<file path="config.mk">
export PLATFORM = asap7
export DESIGN_NAME = dff_ontransit_burst
export DESIGN_NICKNAME = d
export VERILOG_FILES = /design/src/rtl/dff_ontransit_burst.sv
export SDC_FILE = /design/constraint.sdc
export NUM_CORES = 1
export LEC_CHECK = 0
export BUFFER_PORTS_ARGS = -buffer_cell BUFx2_ASAP7_75t_R
export CAP_MARGIN = 20
export CORE_AREA = 1 1 6.2 6.4
export CORNER = BC
export DETAILED_ROUTE_END_ITERATION = 7
export DIE_AREA = 0 0 7.2 7.4
export HOLD_SLACK_MARGIN = 12.0
export PLACE_DENSITY = 0.59
export SLEW_MARGIN = 20
export SYNTH_ARGS = -nofsm -noshare
export SYNTH_HDL_FRONTEND = slang
export SYNTH_SLANG_ARGS = --single-unit
</file>
<file path="constraint.sdc">
# times in ps, capacitances in fF
create_clock -name clk -period 278 [get_ports clk]
set_input_delay 13.9 -clock clk [delete_from_list [all_inputs] [get_ports clk]]
set_output_delay 13.9 -clock clk [all_outputs]
set_load 5 [all_outputs]
</file>
<file path="src/rtl/dff_ontransit_burst.sv">
// Burst controller: step pulse per active RUN cycle, done/overflow pulse on exit, post-burst cooldown.
// Optional abort feature enabled by defining BURST_ABORT_EN; request level port is do_req ('do' is reserved).
module dff_ontransit_burst #(
    parameter int CNT_W    = 8,
    parameter int MAX_RUN  = 16,
    parameter int COOL_CYC = 2
) (
    input  logic             clk,
    input  logic             rst_n,
    input  logic             do_req,
`ifdef BURST_ABORT_EN
    input  logic             abort,
    output logic             aborted,
`endif
    output logic             g,
    output logic             s,
    output logic             ovf,
    output logic             busy,
    output logic [CNT_W-1:0] cnt
);

    localparam int COOL_W = (COOL_CYC > 1) ? $clog2(COOL_CYC) : 1;
    localparam logic [COOL_W-1:0] COOL_LOAD = COOL_W'((COOL_CYC > 0) ? COOL_CYC - 1 : 0);
    localparam logic [CNT_W-1:0]  MAX_CNT   = CNT_W'(MAX_RUN);

    typedef enum logic [1:0] {
        IDLE = 2'd0,
        RUN  = 2'd1,
        LAST = 2'd2,
        COOL = 2'd3
    } state_t;

    state_t              state, nx_state;
    logic [COOL_W-1:0]   cool, nx_cool;
    logic                nx_g, nx_s, nx_ovf, nx_busy, nx_aborted;
    logic [CNT_W-1:0]    nx_cnt;

    always_comb begin
        nx_state   = state;
        nx_cool    = cool;
        nx_g       = 1'b0;
        nx_s       = 1'b0;
        nx_ovf     = 1'b0;
        nx_aborted = 1'b0;
        nx_cnt     = cnt;
        case (state)
            IDLE: begin
                if (do_req) begin
                    nx_state = RUN;
                    nx_cnt   = '0;
                end
            end
            RUN: begin
                if (!do_req) begin
                    nx_state = LAST;
                    nx_g     = 1'b1;
                end else if (cnt >= MAX_CNT) begin
                    nx_state = LAST;
                    nx_g     = 1'b1;
                    nx_ovf   = 1'b1;
                end else begin
                    nx_s   = 1'b1;
                    nx_cnt = cnt + 1'b1;
                end
            end
            LAST: begin
                if (COOL_CYC > 0) begin
                    nx_state = COOL;
                    nx_cool  = COOL_LOAD;
                end else begin
                    nx_state = IDLE;
                end
            end
            COOL: begin
                if (cool == '0) nx_state = IDLE;
                else            nx_cool  = cool - 1'b1;
            end
            default: nx_state = IDLE;
        endcase
`ifdef BURST_ABORT_EN
        // Abort overrides every RUN/LAST/COOL decision above, including the MAX_RUN exit.
        if (abort && state != IDLE) begin
            nx_state   = IDLE;
            nx_g       = 1'b0;
            nx_s       = 1'b0;
            nx_ovf     = 1'b0;
            nx_aborted = 1'b1;
            nx_cnt     = cnt;
        end
`endif
        nx_busy = (nx_state != IDLE);
    end

    always_ff @(posedge clk or negedge rst_n) begin
        if (!rst_n) begin
            state <= IDLE;
            cool  <= '0;
            g     <= 1'b0;
            s     <= 1'b0;
            ovf   <= 1'b0;
            busy  <= 1'b0;
            cnt   <= '0;
`ifdef BURST_ABORT_EN
            aborted <= 1'b0;
`endif
        end else begin
            state <= nx_state;
            cool  <= nx_cool;
            g     <= nx_g;
            s     <= nx_s;
            ovf   <= nx_ovf;
            busy  <= nx_busy;
            cnt   <= nx_cnt;
`ifdef BURST_ABORT_EN
            aborted <= nx_aborted;
`endif
        end
    end

`ifndef BURST_ABORT_EN
    logic unused_nx_aborted;
    assign unused_nx_aborted = nx_aborted;
`endif

endmodule
</file>
<file path="asap7_excerpts/config.mk">
# Some lines of asap7/config.mk
# The design's config.mk overrides what is set with ?=.
export DONT_USE_CELLS          = *x1p*_ASAP7* *xp*_ASAP7*
export DONT_USE_CELLS          += SDF* ICG*
export IO_PLACER_H             ?= M4
export IO_PLACER_V             ?= M5
export MIN_ROUTING_LAYER       ?= M2
export MIN_CLK_ROUTING_LAYER   ?= M4
export MAX_ROUTING_LAYER       ?= M7
</file>
<file path="asap7_excerpts/tech.lef">
# Some lines of asap7/lef/asap7_tech_1x_201209.lef
LAYER M2
  TYPE ROUTING ;
  DIRECTION HORIZONTAL ;
  WIDTH 0.018 ;
  PITCH 0.045 0.036 ;
END M2
LAYER M3
  TYPE ROUTING ;
  DIRECTION VERTICAL ;
  PITCH 0.036 ;
  WIDTH 0.018 ;
END M3
LAYER M4
  TYPE ROUTING ;
  DIRECTION HORIZONTAL ;
  PITCH 0.048 ;
  WIDTH 0.024 ;
END M4
LAYER M5
  TYPE ROUTING ;
  DIRECTION VERTICAL ;
  PITCH 0.048 ;
  WIDTH 0.024 ;
END M5
LAYER M6
  TYPE ROUTING ;
  DIRECTION HORIZONTAL ;
  PITCH 0.064 ;
  WIDTH 0.032 ;
END M6
LAYER M7
  TYPE ROUTING ;
  DIRECTION VERTICAL ;
  PITCH 0.064 ;
  WIDTH 0.032 ;
  TYPE ROUTING ;
  DIRECTION VERTICAL ;
END M7
# Some lines of asap7/lef/asap7sc7p5t_28_R_1x_220121a.lef
SITE asap7sc7p5t
  CLASS CORE ;
  SIZE 0.054 BY 0.270 ;
END asap7sc7p5t
</file>
<file path="asap7_excerpts/setRC.tcl">
# Some lines of asap7/setRC.tcl
# Resistance in kohm and capacitance in fF, per um of wire. Final timing uses extracted values instead.
set_layer_rc -layer M2 -resistance 4.62311E-02 -capacitance 1.84542E-01
set_layer_rc -layer M3 -resistance 3.63251E-02 -capacitance 1.53955E-01
set_layer_rc -layer M4 -resistance 2.03083E-02 -capacitance 1.89434E-01
set_layer_rc -layer M5 -resistance 1.93005E-02 -capacitance 1.71593E-01
set_layer_rc -layer M6 -resistance 1.18619E-02 -capacitance 1.76146E-01
set_layer_rc -layer M7 -resistance 1.25311E-02 -capacitance 1.47030E-01
set_wire_rc -signal -resistance 3.23151E-02 -capacitance 1.73323E-01
set_wire_rc -clock -resistance 5.13971E-02 -capacitance 1.44549E-01
</file>
<file path="asap7_excerpts/cells.lib">
/* Excerpt of the cell library that the flow read, with its values unchanged. Cells: for some kinds
   of gate, the type with the most total area after synthesis of the first run. It also covers part
   of the worst setup path after layout of the first run. Delay tables are given for some arcs of
   that path, cut to the rows and columns near its slews and loads. Of an arc's conditions, only
   those that set its delay on the path are kept. Units and nominal conditions, the same in each
   file, are given once. Everything else is left out. */
/* asap7/lib/NLDM/asap7sc7p5t_AO_RVT_FF_nldm_211120.lib.gz */
library (asap7sc7p5t_AO_RVT_FF_nldm_211120) {
  delay_model : table_lookup;
  capacitive_load_unit (1,ff);
  leakage_power_unit : "1pW";
  time_unit : "1ps";
  voltage_unit : "1V";
  nom_temperature : 0;
  nom_voltage : 0.77;
  operating_conditions (PVT_0P77V_0C) {
    process : 1;
    temperature : 0;
    voltage : 0.77;
  }
  lu_table_template (delay_template_7x7_x1) {
    variable_1 : input_net_transition;
    variable_2 : total_output_net_capacitance;
  }
  cell (AO21x1_ASAP7_75t_R) {
    area : 0.08748;
    pin (Y) {
      direction : output;
      function : "(A1 * A2) + (B)";
      timing () {
        related_pin : "B";
        timing_sense : positive_unate;
        timing_type : combinational;
        when : "(!A1 * A2)";
        cell_fall (delay_template_7x7_x1) {
          index_1 ("5, 10, 20");
          index_2 ("0.72, 1.44, 2.88");
          values ( \
            "14.9859, 17.1689, 20.9613", \
            "16.1007, 18.2854, 22.0666", \
            "18.1893, 20.3957, 24.1997" \
          );
        }
      }
    }
    pin (A1) {
      direction : input;
      capacitance : 0.620008;
    }
    pin (A2) {
      direction : input;
      capacitance : 0.634173;
    }
    pin (B) {
      direction : input;
      capacitance : 0.634463;
    }
  }
}
/* asap7/lib/NLDM/asap7sc7p5t_INVBUF_RVT_FF_nldm_220122.lib.gz */
library (asap7sc7p5t_INVBUF_RVT_FF_nldm_211120) {
  cell (INVx1_ASAP7_75t_R) {
    area : 0.04374;
    leakage_power () {
      value : 32.6162;
    }
    pin (Y) {
      direction : output;
      function : "!A";
    }
    pin (A) {
      direction : input;
      capacitance : 0.683716;
    }
  }
}
/* asap7/lib/NLDM/asap7sc7p5t_OA_RVT_FF_nldm_211120.lib.gz */
library (asap7sc7p5t_OA_RVT_FF_nldm_211120) {
  lu_table_template (delay_template_7x7_x1) {
    variable_1 : input_net_transition;
    variable_2 : total_output_net_capacitance;
  }
  cell (OA211x2_ASAP7_75t_R) {
    area : 0.11664;
    pin (Y) {
      direction : output;
      function : "(A1 * B * C) + (A2 * B * C)";
      timing () {
        related_pin : "B";
        timing_sense : positive_unate;
        timing_type : combinational;
        when : "(A1 * A2 * C)";
        cell_fall (delay_template_7x7_x1) {
          index_1 ("10, 20");
          index_2 ("1.44, 2.88, 5.76");
          values ( \
            "27.1545, 30.0301, 34.6137", \
            "30.2822, 33.1619, 37.7473" \
          );
        }
      }
    }
    pin (A1) {
      direction : input;
      capacitance : 0.541166;
    }
    pin (A2) {
      direction : input;
      capacitance : 0.570419;
    }
    pin (B) {
      direction : input;
      capacitance : 0.437017;
    }
    pin (C) {
      direction : input;
      capacitance : 0.447261;
    }
  }
}
/* asap7/lib/NLDM/asap7sc7p5t_SIMPLE_RVT_FF_nldm_211120.lib.gz */
library (asap7sc7p5t_SIMPLE_RVT_FF_nldm_250407) {
  lu_table_template (delay_template_7x7) {
    variable_1 : input_net_transition;
    variable_2 : total_output_net_capacitance;
  }
  cell (NAND2x2_ASAP7_75t_R) {
    area : 0.1458;
    pin (Y) {
      direction : output;
      function : "(!A) + (!B)";
      timing () {
        related_pin : "A";
        timing_sense : negative_unate;
        timing_type : combinational;
        cell_fall (delay_template_7x7) {
          index_1 ("40, 80");
          index_2 ("2.88, 5.76");
          values ( \
            "11.3247, 15.4334", \
            "13.1816, 18.6241" \
          );
        }
      }
    }
    pin (A) {
      direction : input;
      capacitance : 2.09909;
    }
    pin (B) {
      direction : input;
      capacitance : 2.22176;
    }
  }
  cell (NOR2x1_ASAP7_75t_R) {
    area : 0.08748;
    cell_leakage_power : 45.8729;
    leakage_power () {
      value : 45.8729;
    }
    pin (Y) {
      direction : output;
      function : "(!A * !B)";
    }
    pin (A) {
      direction : input;
      capacitance : 1.08944;
    }
    pin (B) {
      direction : input;
      capacitance : 1.10419;
    }
  }
  cell (OR5x1_ASAP7_75t_R) {
    area : 0.11664;
    pin (Y) {
      direction : output;
      function : "(A) + (B) + (C) + (D) + (E)";
      timing () {
        related_pin : "E";
        timing_sense : positive_unate;
        timing_type : combinational;
        cell_fall (delay_template_7x7) {
          index_1 ("10, 20, 40");
          index_2 ("0.72, 1.44");
          values ( \
            "32.3439, 35.5111", \
            "33.7983, 36.968", \
            "36.176, 39.3605" \
          );
        }
      }
    }
    pin (A) {
      direction : input;
      capacitance : 0.56734;
    }
    pin (B) {
      direction : input;
      capacitance : 0.522478;
    }
    pin (C) {
      direction : input;
      capacitance : 0.520474;
    }
    pin (D) {
      direction : input;
      capacitance : 0.52088;
    }
    pin (E) {
      direction : input;
      capacitance : 0.561649;
    }
  }
}
/* asap7/lib/NLDM/asap7sc7p5t_SEQ_RVT_FF_nldm_220123.lib */
library (asap7sc7p5t_SEQ_RVT_FF_nldm_220123) {
  lu_table_template (delay_template_7x7) {
    variable_1 : input_net_transition;
    variable_2 : total_output_net_capacitance;
  }
  cell (DFFASRHQNx1_ASAP7_75t_R) {
    area : 0.37908;
    leakage_power () {
      value : 190.671;
    }
    pin (QN) {
      direction : output;
      function : "IQN";
      timing () {
        related_pin : "CLK";
        timing_sense : non_unate;
        timing_type : rising_edge;
        cell_rise (delay_template_7x7) {
          index_1 ("10, 20");
          index_2 ("2.88, 5.76, 11.52");
          values ( \
            "47.8334, 57.5094, 74.0094", \
            "50.5411, 60.2201, 76.7139" \
          );
        }
      }
    }
    pin (CLK) {
      direction : input;
      capacitance : 0.503152;
    }
    pin (D) {
      direction : input;
      capacitance : 0.623429;
    }
    pin (RESETN) {
      direction : input;
      capacitance : 0.802909;
    }
    pin (SETN) {
      direction : input;
      capacitance : 1.16446;
    }
    ff (IQN,IQNN) {
      clear : "!SETN";
      clocked_on : "CLK";
      next_state : "!D";
      preset : "!RESETN";
    }
  }
}
</file>
### After elaboration in Yosys (flattened, before gate mapping)

Index checks and enable logic that the tools add are counted.

* eq/ne operators: 6
* mux-type cells: 19
* order comparisons: 1
* reductions and logical operators: 5
* $add $sub $neg: 2

Operators with widths (count)
* $mux 8: 3
* $pmux 8 s2: 1
* $mux 1: 9
* $add 8x1->8 const B: 1
* $ge 8x5->1 const B: 1
* $mux 2: 4
* $pmux 2 s4: 1
* $ne 2x2->1 const B: 3
* $reduce_bool 2->1: 3
* $eq 2x2->1 const B: 2
* $reduce_and 4->1: 1
* $eq 2x1->1 const B: 1
* $logic_not 2->1: 1
* $pmux 1 s2: 1
* $sub 1x1->1 const B: 1

* bits in registers: 15
* bits of input ports: 3

### Longest topological paths before layout

Gate-level depths: netlist of the first run.

* depth after elaboration: 5
* gate-level depth with buffers: 5
* depth with buffers taken out: 4

### Worst setup path after synthesis of the first run

No wires, ideal clock.

* path kind: register to register
* start: register state[1]
* end: register cnt[3]
* clock period less this slack: 146.3 ps
* path slack: 131.7 ps
* data required time: 272.1 ps
* arrival: 140.3 ps
* stages on the path, launching flop included: 6
* path buffers: 1
* path through: DFFASRHQNx1 BUFx6f NAND2x2 OR5x1 AO21x1 OA211x2

* longest elaborated chain between the ends: 3
* elaborated cells between the ends (all ways): 8

Ends and longest elaborated chain
* start: declaration: line 33 `state_t state, nx_state;`
* start signal: assignment: line 107 `state <= nx_state;`
* $eq 2x1->1 or $logic_not 2->1 (tied branches): line 46 `case (state)`
* $ne 2x2->1 (no source line) or $reduce_bool 2->1 (tied branches)
* $reduce_and 4->1 (no source line)
* end signal: assignment: line 113 `cnt <= nx_cnt;`
* end: declaration: line 19 `output logic [CNT_W-1:0] cnt`

Several ways; a longest one is shown, not always the timed one.
A chain may end at the register's enable or synchronous reset.

### Worst setup path after layout of the first run

Same ends and word-level chain as after synthesis.

### The excerpt's cells in the synthesized netlist of the first run

Instances and area
* DFFASRHQNx1: count 15, area 5.686 um^2
* INVx1: count 17, area 0.744 um^2
* NOR2x1: count 8, area 0.700 um^2
* AO21x1: count 5, area 0.437 um^2
* NAND2x2: count 1, area 0.146 um^2
* OA211x2: count 1, area 0.117 um^2
* OR5x1: count 1, area 0.117 um^2
* types not in the excerpt (16): count 23, area 2.304 um^2
* all cells: count 71, area 10.250 um^2

### Worst setup path after layout of the first run, arc by arc

Loads are pin plus wire capacitance. Wire resistance can move a delay away from a plain table lookup.

* path kind: register to register
* launch clock arrival: 30.9 ps

Arc by arc
* DFFASRHQNx1: pins CLK to QN, transitions rise to rise, wire delay to the input 0.0 ps, slew at the input 18.9 ps, fanout 8, load 7.33 fF, arc delay 64.2 ps
* NAND2x2: pins A to Y, transitions rise to fall, wire delay to the input 0.4 ps, slew at the input 54.2 ps, fanout 5, load 3.44 fF, arc delay 12.8 ps
* OR5x1: pins E to Y, transitions fall to fall, wire delay to the input 0.4 ps, slew at the input 16.9 ps, fanout 1, load 0.72 fF, arc delay 33.3 ps
* AO21x1: pins B to Y, transitions fall to fall, wire delay to the input 0.1 ps, slew at the input 11.5 ps, fanout 2, load 1.77 fF, arc delay 19.4 ps
* OA211x2: pins B to Y, transitions fall to fall, wire delay to the input 0.1 ps, slew at the input 12.5 ps, fanout 1, load 0.70 fF, arc delay 26.5 ps

* arrival: 188.1 ps
* data required time: 306.3 ps
* path slack: 118.2 ps

==> results.txt, run 1 <==
Synth top area share = 0.555
Routability Congestion = 0.462
Port Buf Inserts = 14
Clock Power Share = 0.202
yosys synthesis warning count = 1
die width = 7.20 µm
Resized cells post-CTS = 0
sequential share of power = 0.388
skew final = 2.70 ps
Nets = 110
Slew headroom = 0.830
initial core utilization = 0.389
Power, Total = 0.000322 W
Period minus WS final = 160 ps
Max clock buf depth = 2
first-pass GRT wire length = 270 µm
Total Neg Setup Slack = 0 ps
Max Clk Rate = 6.26 GHz
clock sinks = 15
latest clock arrival within the worst-skew pair = 32 ps
GRT Util Overall = 0.0413
Cell Area, Synth = 10.3 µm²
postcts setup bufs = 0
Hold Vio Cnt, Final = 0
Combinational Power Share = 0.410
# hold bufs at CTS = 5
dominant cells by area after synthesis = DFFASRHQNx1, INVx1, NOR2x1
CTS buffer count = 3
CTS tree = built
worst IR drop on VDD = 0.00682 V
Slew @ Worst Pin = 54.2 ps
Synth Instances = 71
Worst Hold Class = input pin to register
drt total wl = 160 µm
CP Launch Type = register
worst endpoint data arrival time = 188 ps
Switching Fraction = 0.405
RSZ-0062 raised after global routing = false
Area Growth Syn to Fin = 32.6%
H-tree depth = 1
Max-cap violations = 0
Psw = 0.000131 W
outcome = complete, no violations
number of DRC markers in iteration 0 = 19
die footprint = 53.3 µm²
Critical Path Fanout Max = 8
Setup CP Type = register to register
M4 WL = 18 µm
GR Overflow Total = 0
final setup violation count = 0
Tcrit/Tclk final = 0.575
Pleak = 5.79 nW
WP data required = 306 ps
PD cells = 23700 mW/mm²
largest net degree at the start of global routing = 16
syn_area_per_cell = 0.144 µm²
share of cells above drive strength 1 = 0.311
Root Driver = BUFx2
Synth Flop Type = DFFASRHQNx1
Core Rows = 19
number of max-slew violations in the final report = 0
Core Area = 26.3 µm²
crit end category = register
routed via count = 687
WL M3 = 75 µm
Synth area leader = DFFASRHQNx1
Via density = 4.77
DRC Markers = 0
Clock transition at path regs = 20 ps
distinct cell type count after synthesis = 23
Routed wire per std cell = 1.11 µm
Seq/Total Area, Yosys = 0.555
Int Power = 0.000192 W
Die Y = 7.40 µm
diodes inserted = 0
M2 wire length = 57 µm
Final ANT Viol Nets = 0
Pre-antenna DRT Iters = 2
# IOs = 15
vias in the first global route = 682
HPWL after DPL = 123 µm
Seq cells post-synth = 15
ys async rst share = 1.00
[kinds of logic after synthesis]
| kind of cell | share of synthesized area |
|---|---|
| AO/OA/AOI/OAI | 0.132 |
| other | 0.00427 |
| flip-flops | 0.555 |
| buffers and inverters | 0.0939 |
| AND/OR/NAND/NOR | 0.215 |
[cell usage in the layout, fill, tap and decap left out]
master | Yosys | routed
AND2x2 | 3 | 3
AND3x1 | 3 | 3
AND4x2 | 1 | 1
AND5x1 | 1 | 1
AO21x1 | 5 | 5
AO32x1 | 1 | 1
AOI21x1 | 1 | 1
AOI22x1 | 1 | 1
BUFx12 | 0 | 1
BUFx2 | 1 | 22
DFFASRHQNx1 | 15 | 15
INVx1 | 17 | 17
NAND2x1 | 1 | 1
NAND2x2 | 1 | 1
NOR2x1 | 8 | 8
OA211x2 | 1 | 1
OA21x2 | 3 | 3
OAI21x1 | 1 | 1
OR3x1 | 2 | 2
OR4x1 | 1 | 1
OR4x2 | 1 | 1
OR5x1 | 1 | 1
TIEHIx1 | 1 | 15
[cell usage after synthesis (2+ instances only)]
cell type / n
AND2x2: 3
AND3x1: 3
AO21x1: 5
DFFASRHQNx1: 15
INVx1: 17
NOR2x1: 8
OA21x2: 3
OR3x1: 2
[cell type report]
class / instances / area (µm²)
clock buffer: 4 / 0.452
inverter: 17 / 0.744
timing repair buffer: 19 / 1.39
sequential: 15 / 5.69
tie: 15 / 0.656
fill: 143 / 12.7
multi-input combinational: 36 / 3.56
tap: 38 / 1.11
[metrics by stage]
| stage | std cells | hold slack (ps) | util | setup slack (ps) | area, µm² |
|---|---|---|---|---|---|
| floorplan | 85 | -3.00 | - | 132 | 10.9 |
| global placement | 135 | 19.8 | 0.485 | 122 | 12.8 |
| CTS | 144 | 12.8 | 0.516 | 119 | 13.6 |
| global route | 144 | 12.5 | 0.516 | 115 | 13.6 |
| finish | 144 | 13.6 | 0.516 | 118 | 13.6 |
| detailed placement | 135 | 19.7 | 0.485 | 121 | 12.8 |
[worst paths after layout]
path	from	endpoint	slack (ps)	cells after the start
max reg2reg	state[1]	cnt[3]	118	4
max	state[1]	cnt[3]	118	4
min	do_req	s	14	3
min reg2reg	cnt[4]	cnt[4]	42	1
max in group asynchronous	rst_n	state[1]	246	4
min in group asynchronous	rst_n	cnt[4]	18	4
[worst max-delay path, stage by stage, from the launching register on]
cell and delay (ps):
DFFASRHQNx1 64, NAND2x2 13, OR5x1 33, AO21x1 19
OA211x2 26
[layer usage]
metal  part of all wire  GRT usage
M2                 0.36     0.0774
M3                 0.47     0.0838
M4                 0.11     0.0200
M5                0.050     0.0226
M6                    0          0
M7                    0          0
[power by group through the flow]
stage | clock network [W] | registers (W) | logic [W]
3_5_place_dp | 0 | 0.000127 | 0.000131
3_3_place_gp | 0 | 0.000127 | 0.000131
5_1_grt | 0.0000693 | 0.000127 | 0.000138
6_report | 0.0000651 | 0.000125 | 0.000132
4_1_cts | 0.0000667 | 0.000125 | 0.000133
2_1_floorplan | 0 | 0.000119 | 0.000120
[sequential cells by signal, indices dropped and copies added, names as in the netlist]
register,cells
cool,1
cnt,8
s,1
busy,1
ovf,1
state,2
g,1
Power figures use the tool's default switching activity.
==> run 2: changes to the inputs <==
Settings changed: PLACE_DENSITY 0.59 to 0.62.
Clock period 278 ps to 145 ps, I/O delays scaled along.
==> run 2 against run 1 <==
The flow now finishes with violations (setup timing). Fmax up 8.9%. Setup slack worse by 120 ps. Sequential cell count unchanged. Total power up 96%. Global-route usage up 0.43 points. Count of clock-buffer cells in the layout unchanged. Hold slack better by 3.9 ps. Register-to-register slack worse by 120 ps. Sequential power up 75%. Critical path type unchanged. Highest routed layer unchanged.
==> results.txt, run 2 (synthesized netlist as in run 1, its figures left out) <==
Combinational Power Share = 0.518
Core Rows = 19
# IOs = 15
GRT Util Overall = 0.0455
Routability Congestion = 0.468
Psw = 0.000264 W
clock sinks = 15
Period minus WS final = 147 ps
Setup WS post-layout = -1.75 ps
M2 wire length = 62 µm
Die Y = 7.40 µm
Int Power = 0.000369 W
latest clock arrival within the worst-skew pair = 32 ps
CTS tree = built
Final ANT Viol Nets = 0
vias in the first global route = 719
Pleak = 7.24 nW
Slew headroom = 0.848
CTS buffer count = 3
Setup CP Type = register to register
final setup violation count = 3
number of max-slew violations in the final report = 0
M4 WL = 14 µm
WP data required = 164 ps
worst endpoint data arrival time = 165 ps
RSZ-0062 raised after global routing = true
worst IR drop on VDD = 0.0126 V
Tcrit/Tclk final = 1.01
placed cells = 147
most frequent cells in the layout = BUFx2, INVx1, DFFASRHQNx1, TIEHIx1, BUFx3
Clock Power Share = 0.136
initial core utilization = 0.389
Root Driver = BUFx2
DRC Markers = 0
GR Overflow Total = 0
diodes inserted = 0
failing checks = setup timing
Via density = 4.87
CP Launch Type = register
Port Buf Inserts = 14
HPWL after DPL = 133 µm
Max-cap violations = 0
non-filler instance count after layout = 157
WL M3 = 88 µm
largest net degree at the start of global routing = 16
Largest register FFs = 8
worst path cell trace = AND4x2 -> BUFx3 -> NOR2x1 -> AO21x1 -> AOI22x1
Slew @ Worst Pin = 48.7 ps
Setup WS pre-CTS = 0.655 ps
Storage cell area = 5.69 µm²
PD cells = 43000 mW/mm²
max incr delay on CP = 45 ps
Top reg by flops = cnt
first-pass GRT wire length = 295 µm
Nets = 123
multi-input logic area = 3.73 µm²
crit end category = register
number of DRC markers in iteration 0 = 20
die width = 7.20 µm
Worst Hold Class = input pin to register
fill cell count = 151
drt total wl = 176 µm
Clock transition at path regs = 19 ps
largest registers = cnt: 8 flops, state: 2 flops
Layout Utilization = 0.560
Crit path max-delay family = flip-flops
commonest non-fill, non-tap cell in the layout = BUFx2
H-tree depth = 1
share of cells above drive strength 1 = 0.403
Critical Path Fanout Max = 5
Pre-antenna DRT Iters = 2
Max Clk Rate = 6.81 GHz
Core Area = 26.3 µm²
die footprint = 53.3 µm²
sequential share of power = 0.346
routed via count = 765
outcome = finished with violations
Hold Vio Cnt, Final = 0
Area Growth Syn to Fin = 43.7%
Max clock buf depth = 2
Slowest-stage cell, CP = DFFASRHQNx1
Routed wire per std cell = 1.12 µm
Switching Fraction = 0.417
skew final = 1.99 ps
crit path buf inv count = 1
-- run 2: per-layer routing --
| layer | GRT usage | vias to the layer above | part of all wire |
|---|---|---|---|
| M1 | - | 307 | - |
| M2 | 0.0886 | 407 | 0.35 |
| M3 | 0.0900 | 36 | 0.50 |
| M4 | 0.0176 | 15 | 0.080 |
| M5 | 0.0293 | 0 | 0.057 |
| M6 | 0 | 0 | 0 |
| M7 | 0 | - | 0 |
-- run 2: cell type report --
class | count | share of cell area
inverters | 17 | 0.0505
flip-flops and latches | 15 | 0.386
tie cells | 15 | 0.0446
multi-input cells | 36 | 0.253
clock buffers | 4 | 0.0198
well taps | 38 | 0.0752
repair buffers | 32 | 0.170
-- run 2: timing repair --
item	4_1_cts	5_1_grt
setup buffers	0	0
hold buffers	6	0
resized for setup	2	0
hold endpoints to repair	21	0
pin swaps	1	3
setup endpoints to repair	3	3
-- run 2: power by group through the flow --
stage / Combinational (W) / Clock, W / Sequential (W)
floorplan: 0.000229 / 0 / 0.000227
global placement: 0.000314 / 0 / 0.000222
detailed placement: 0.000315 / 0 / 0.000223
CTS: 0.000328 / 0.0000887 / 0.000219
global route: 0.000340 / 0.0000924 / 0.000221
finish: 0.000328 / 0.0000860 / 0.000219
-- run 2: per-stage QoR --
step / hold slack (ps) / total power, W / area [µm²] / setup TNS (ps)
2_1_floorplan: -9.65 / 0.000456 / 10.9 / -0.436
3_3_place_gp: 12.6 / 0.000536 / 13.8 / 0
3_5_place_dp: 12.7 / 0.000538 / 13.8 / 0
4_1_cts: 16.2 / 0.000635 / 14.7 / -5.48
5_1_grt: 16.2 / 0.000654 / 14.7 / -17.1
6_report: 17.5 / 0.000633 / 14.7 / -4.96
-- run 2: path summary, 6_finish.rpt --
check | from | end | slack, ps | cells after the start
max in group asynchronous | rst_n | s | 109 | 5
hold / removal | do_req | ovf | 18 | 4
hold reg to reg | cnt[6] | cnt[6] | 50 | 2
setup reg to reg | cnt[5] | state[0] | -2 | 5
setup / recovery | cnt[5] | state[0] | -2 | 5
min in group asynchronous | rst_n | cool | 23 | 5
-- run 2: worst min-delay path: stages --
cell and delay, ps:
BUFx2 10, BUFx2 17, BUFx2 17, AND3x1 11
==> run 3: changes to the inputs <==
Settings changed: PLACE_DENSITY 0.62 to 0.66.
==> run 3 against run 2 <==
The flow still finishes with violations (setup timing). Global-route usage rose by 0.10 points. Cell count is the same. Core utilization is 0.17 points lower. Via count is 1.8% lower. Die area stayed put.
==> results.txt, run 3 (synthesized netlist as in run 1, its figures left out) <==
Period minus WS final = 146 ps
M4 WL = 20 µm
Critical Path Fanout Max = 5
WL M3 = 92 µm
Root Driver = BUFx2
Core Rows = 19
Min Hold Slack = 13.0 ps
Setup WS pre-CTS = 0.579 ps
Slew headroom = 0.850
Max Clk Rate = 6.85 GHz
Slew @ Worst Pin = 47.9 ps
skew final = 2.30 ps
H-tree depth = 1
Tcrit/Tclk final = 1.01
RSZ-0062 raised after global routing = true
Area Growth Syn to Fin = 43.2%
WP data required = 172 ps
Core Area = 26.3 µm²
number of max-slew violations in the final report = 0
Setup WS post-layout = -0.899 ps
# IOs = 15
outcome = finished with violations
final setup violation count = 3
largest registers = cnt: 8 flops, state: 2 flops
M2 wire length = 63 µm
HPWL after DPL = 145 µm
Largest register FFs = 8
Max clock buf depth = 2
GR Overflow Total = 0
DRC Markers = 0
Via density = 4.78
failing checks = setup timing
Worst Hold Class = input pin to asynchronous set/reset pin
die width = 7.20 µm
share of cells above drive strength 1 = 0.395
CP Launch Type = register
Routed wire per std cell = 1.17 µm
largest net degree at the start of global routing = 16
Pleak = 7.26 nW
clock sinks = 15
Max-cap violations = 0
CTS tree = built
Die Y = 7.40 µm
commonest non-fill, non-tap cell in the layout = BUFx2
CTS buffer count = 3
max incr delay on CP = 45 ps
Pre-antenna DRT Iters = 4
Worst R2R Start = cnt[6]
Total Neg Setup Slack = -2.20 ps
PD cells = 43600 mW/mm²
Routability Congestion = 0.458
initial core utilization = 0.389
number of DRC markers in iteration 0 = 9
diodes inserted = 0
worst setup path start = cnt[6]
Final ANT Viol Nets = 0
Hold Vio Cnt, Final = 0
reg2reg setup slack = -0.9 ps
Top reg by flops = cnt
latest clock arrival within the worst-skew pair = 31 ps
first-pass GRT wire length = 304 µm
most frequent cells in the layout = BUFx2, INVx1, DFFASRHQNx1, TIEHIx1, BUFx3
Slowest-stage cell, CP = DFFASRHQNx1
routed via count = 751
Port Buf Inserts = 14
worst endpoint data arrival time = 173 ps
Setup CP Type = register to register
Nets = 123
crit end category = register
GRT Util Overall = 0.0465
RR Endpoint = cnt[3]
worst path cell trace = AND4x2 -> INVx1 -> AO21x1 -> OA211x2
drt total wl = 183 µm
FF-to-FF path depth = 4
Clock transition at path regs = 19 ps
vias in the first global route = 747
Worst Setup EP = cnt[3]
die footprint = 53.3 µm²
worst IR drop on VDD = 0.0124 V
==> run 3: cell count changes in the layout (fill, tap and decap cells not counted) <==
| cell | previous run | this run |
|---|---|---|
| AND3x4 | 1 | 0 |
| AND2x2 | 3 | 2 |
| AND3x1 | 2 | 3 |
| BUFx3 | 12 | 13 |
| AND2x4 | 0 | 1 |
| BUFx2 | 24 | 23 |
==> run 3: worst min-delay path by stage <==
stage | end | slack (ps) | cells after the start
2_1_floorplan | busy | -10 | 0
3_3_place_gp | g | 13 | 1
3_5_place_dp | busy | 13 | 1
4_1_cts | busy | 13 | 4
5_1_grt | busy | 13 | 4
6_report | busy | 13 | 4
==> run 3: report_power, final <==
group / internal, W / total (W) / switching [W]
sequential: 0.000185 / 0.000219 / 0.0000337
combinational: 0.000154 / 0.000337 / 0.000183
clock: 0.0000368 / 0.0000843 / 0.0000476
total: 0.000376 / 0.000640 / 0.000264
==> run 3: per-stage QoR <==
step,total power [W],instance area (µm²),util,std cells
2_1_floorplan,0.000456,10.9,-,85
3_3_place_gp,0.000536,13.8,0.525,147
3_5_place_dp,0.000539,13.8,0.525,147
4_1_cts,0.000643,14.7,0.558,157
5_1_grt,0.000663,14.7,0.558,157
6_report,0.000640,14.7,0.558,157
==> run 3: cell type report <==
type                            count  area, µm²
Inverter                           17      0.744
Sequential cell                    15       5.69
Clock buffer                        4      0.292
Tap cell                           38       1.11
Timing Repair Buffer               32       2.52
Tie cell                           15      0.656
Multi-Input combinational cell     36       3.67
Fill cell                         145       11.6
==> run 3: per-layer routing <==
metal  up-vias  GRT usage  share of wire
M7           -          0              0
M6           0          0              0
M5           0     0.0218          0.038
M4          10     0.0208           0.11
M3          37     0.0994           0.50
M2         397     0.0864           0.34
M1         307          -              -
==> run 3: repair_timing <==
item,4_1_cts,5_1_grt
resized for setup,2,0
hold endpoints to repair,22,0
hold buffers,5,0
gates cloned,0,0
pin swaps,1,1
setup endpoints to repair,2,3
setup buffers,1,0
==> run 3: worst max-delay path, delay by kind of cell (launching register included) <==
kind | cells | cell delay, ps
compound gates | 2 | 48
flops | 1 | 45
simple gates | 1 | 35
buf+inv | 1 | 13
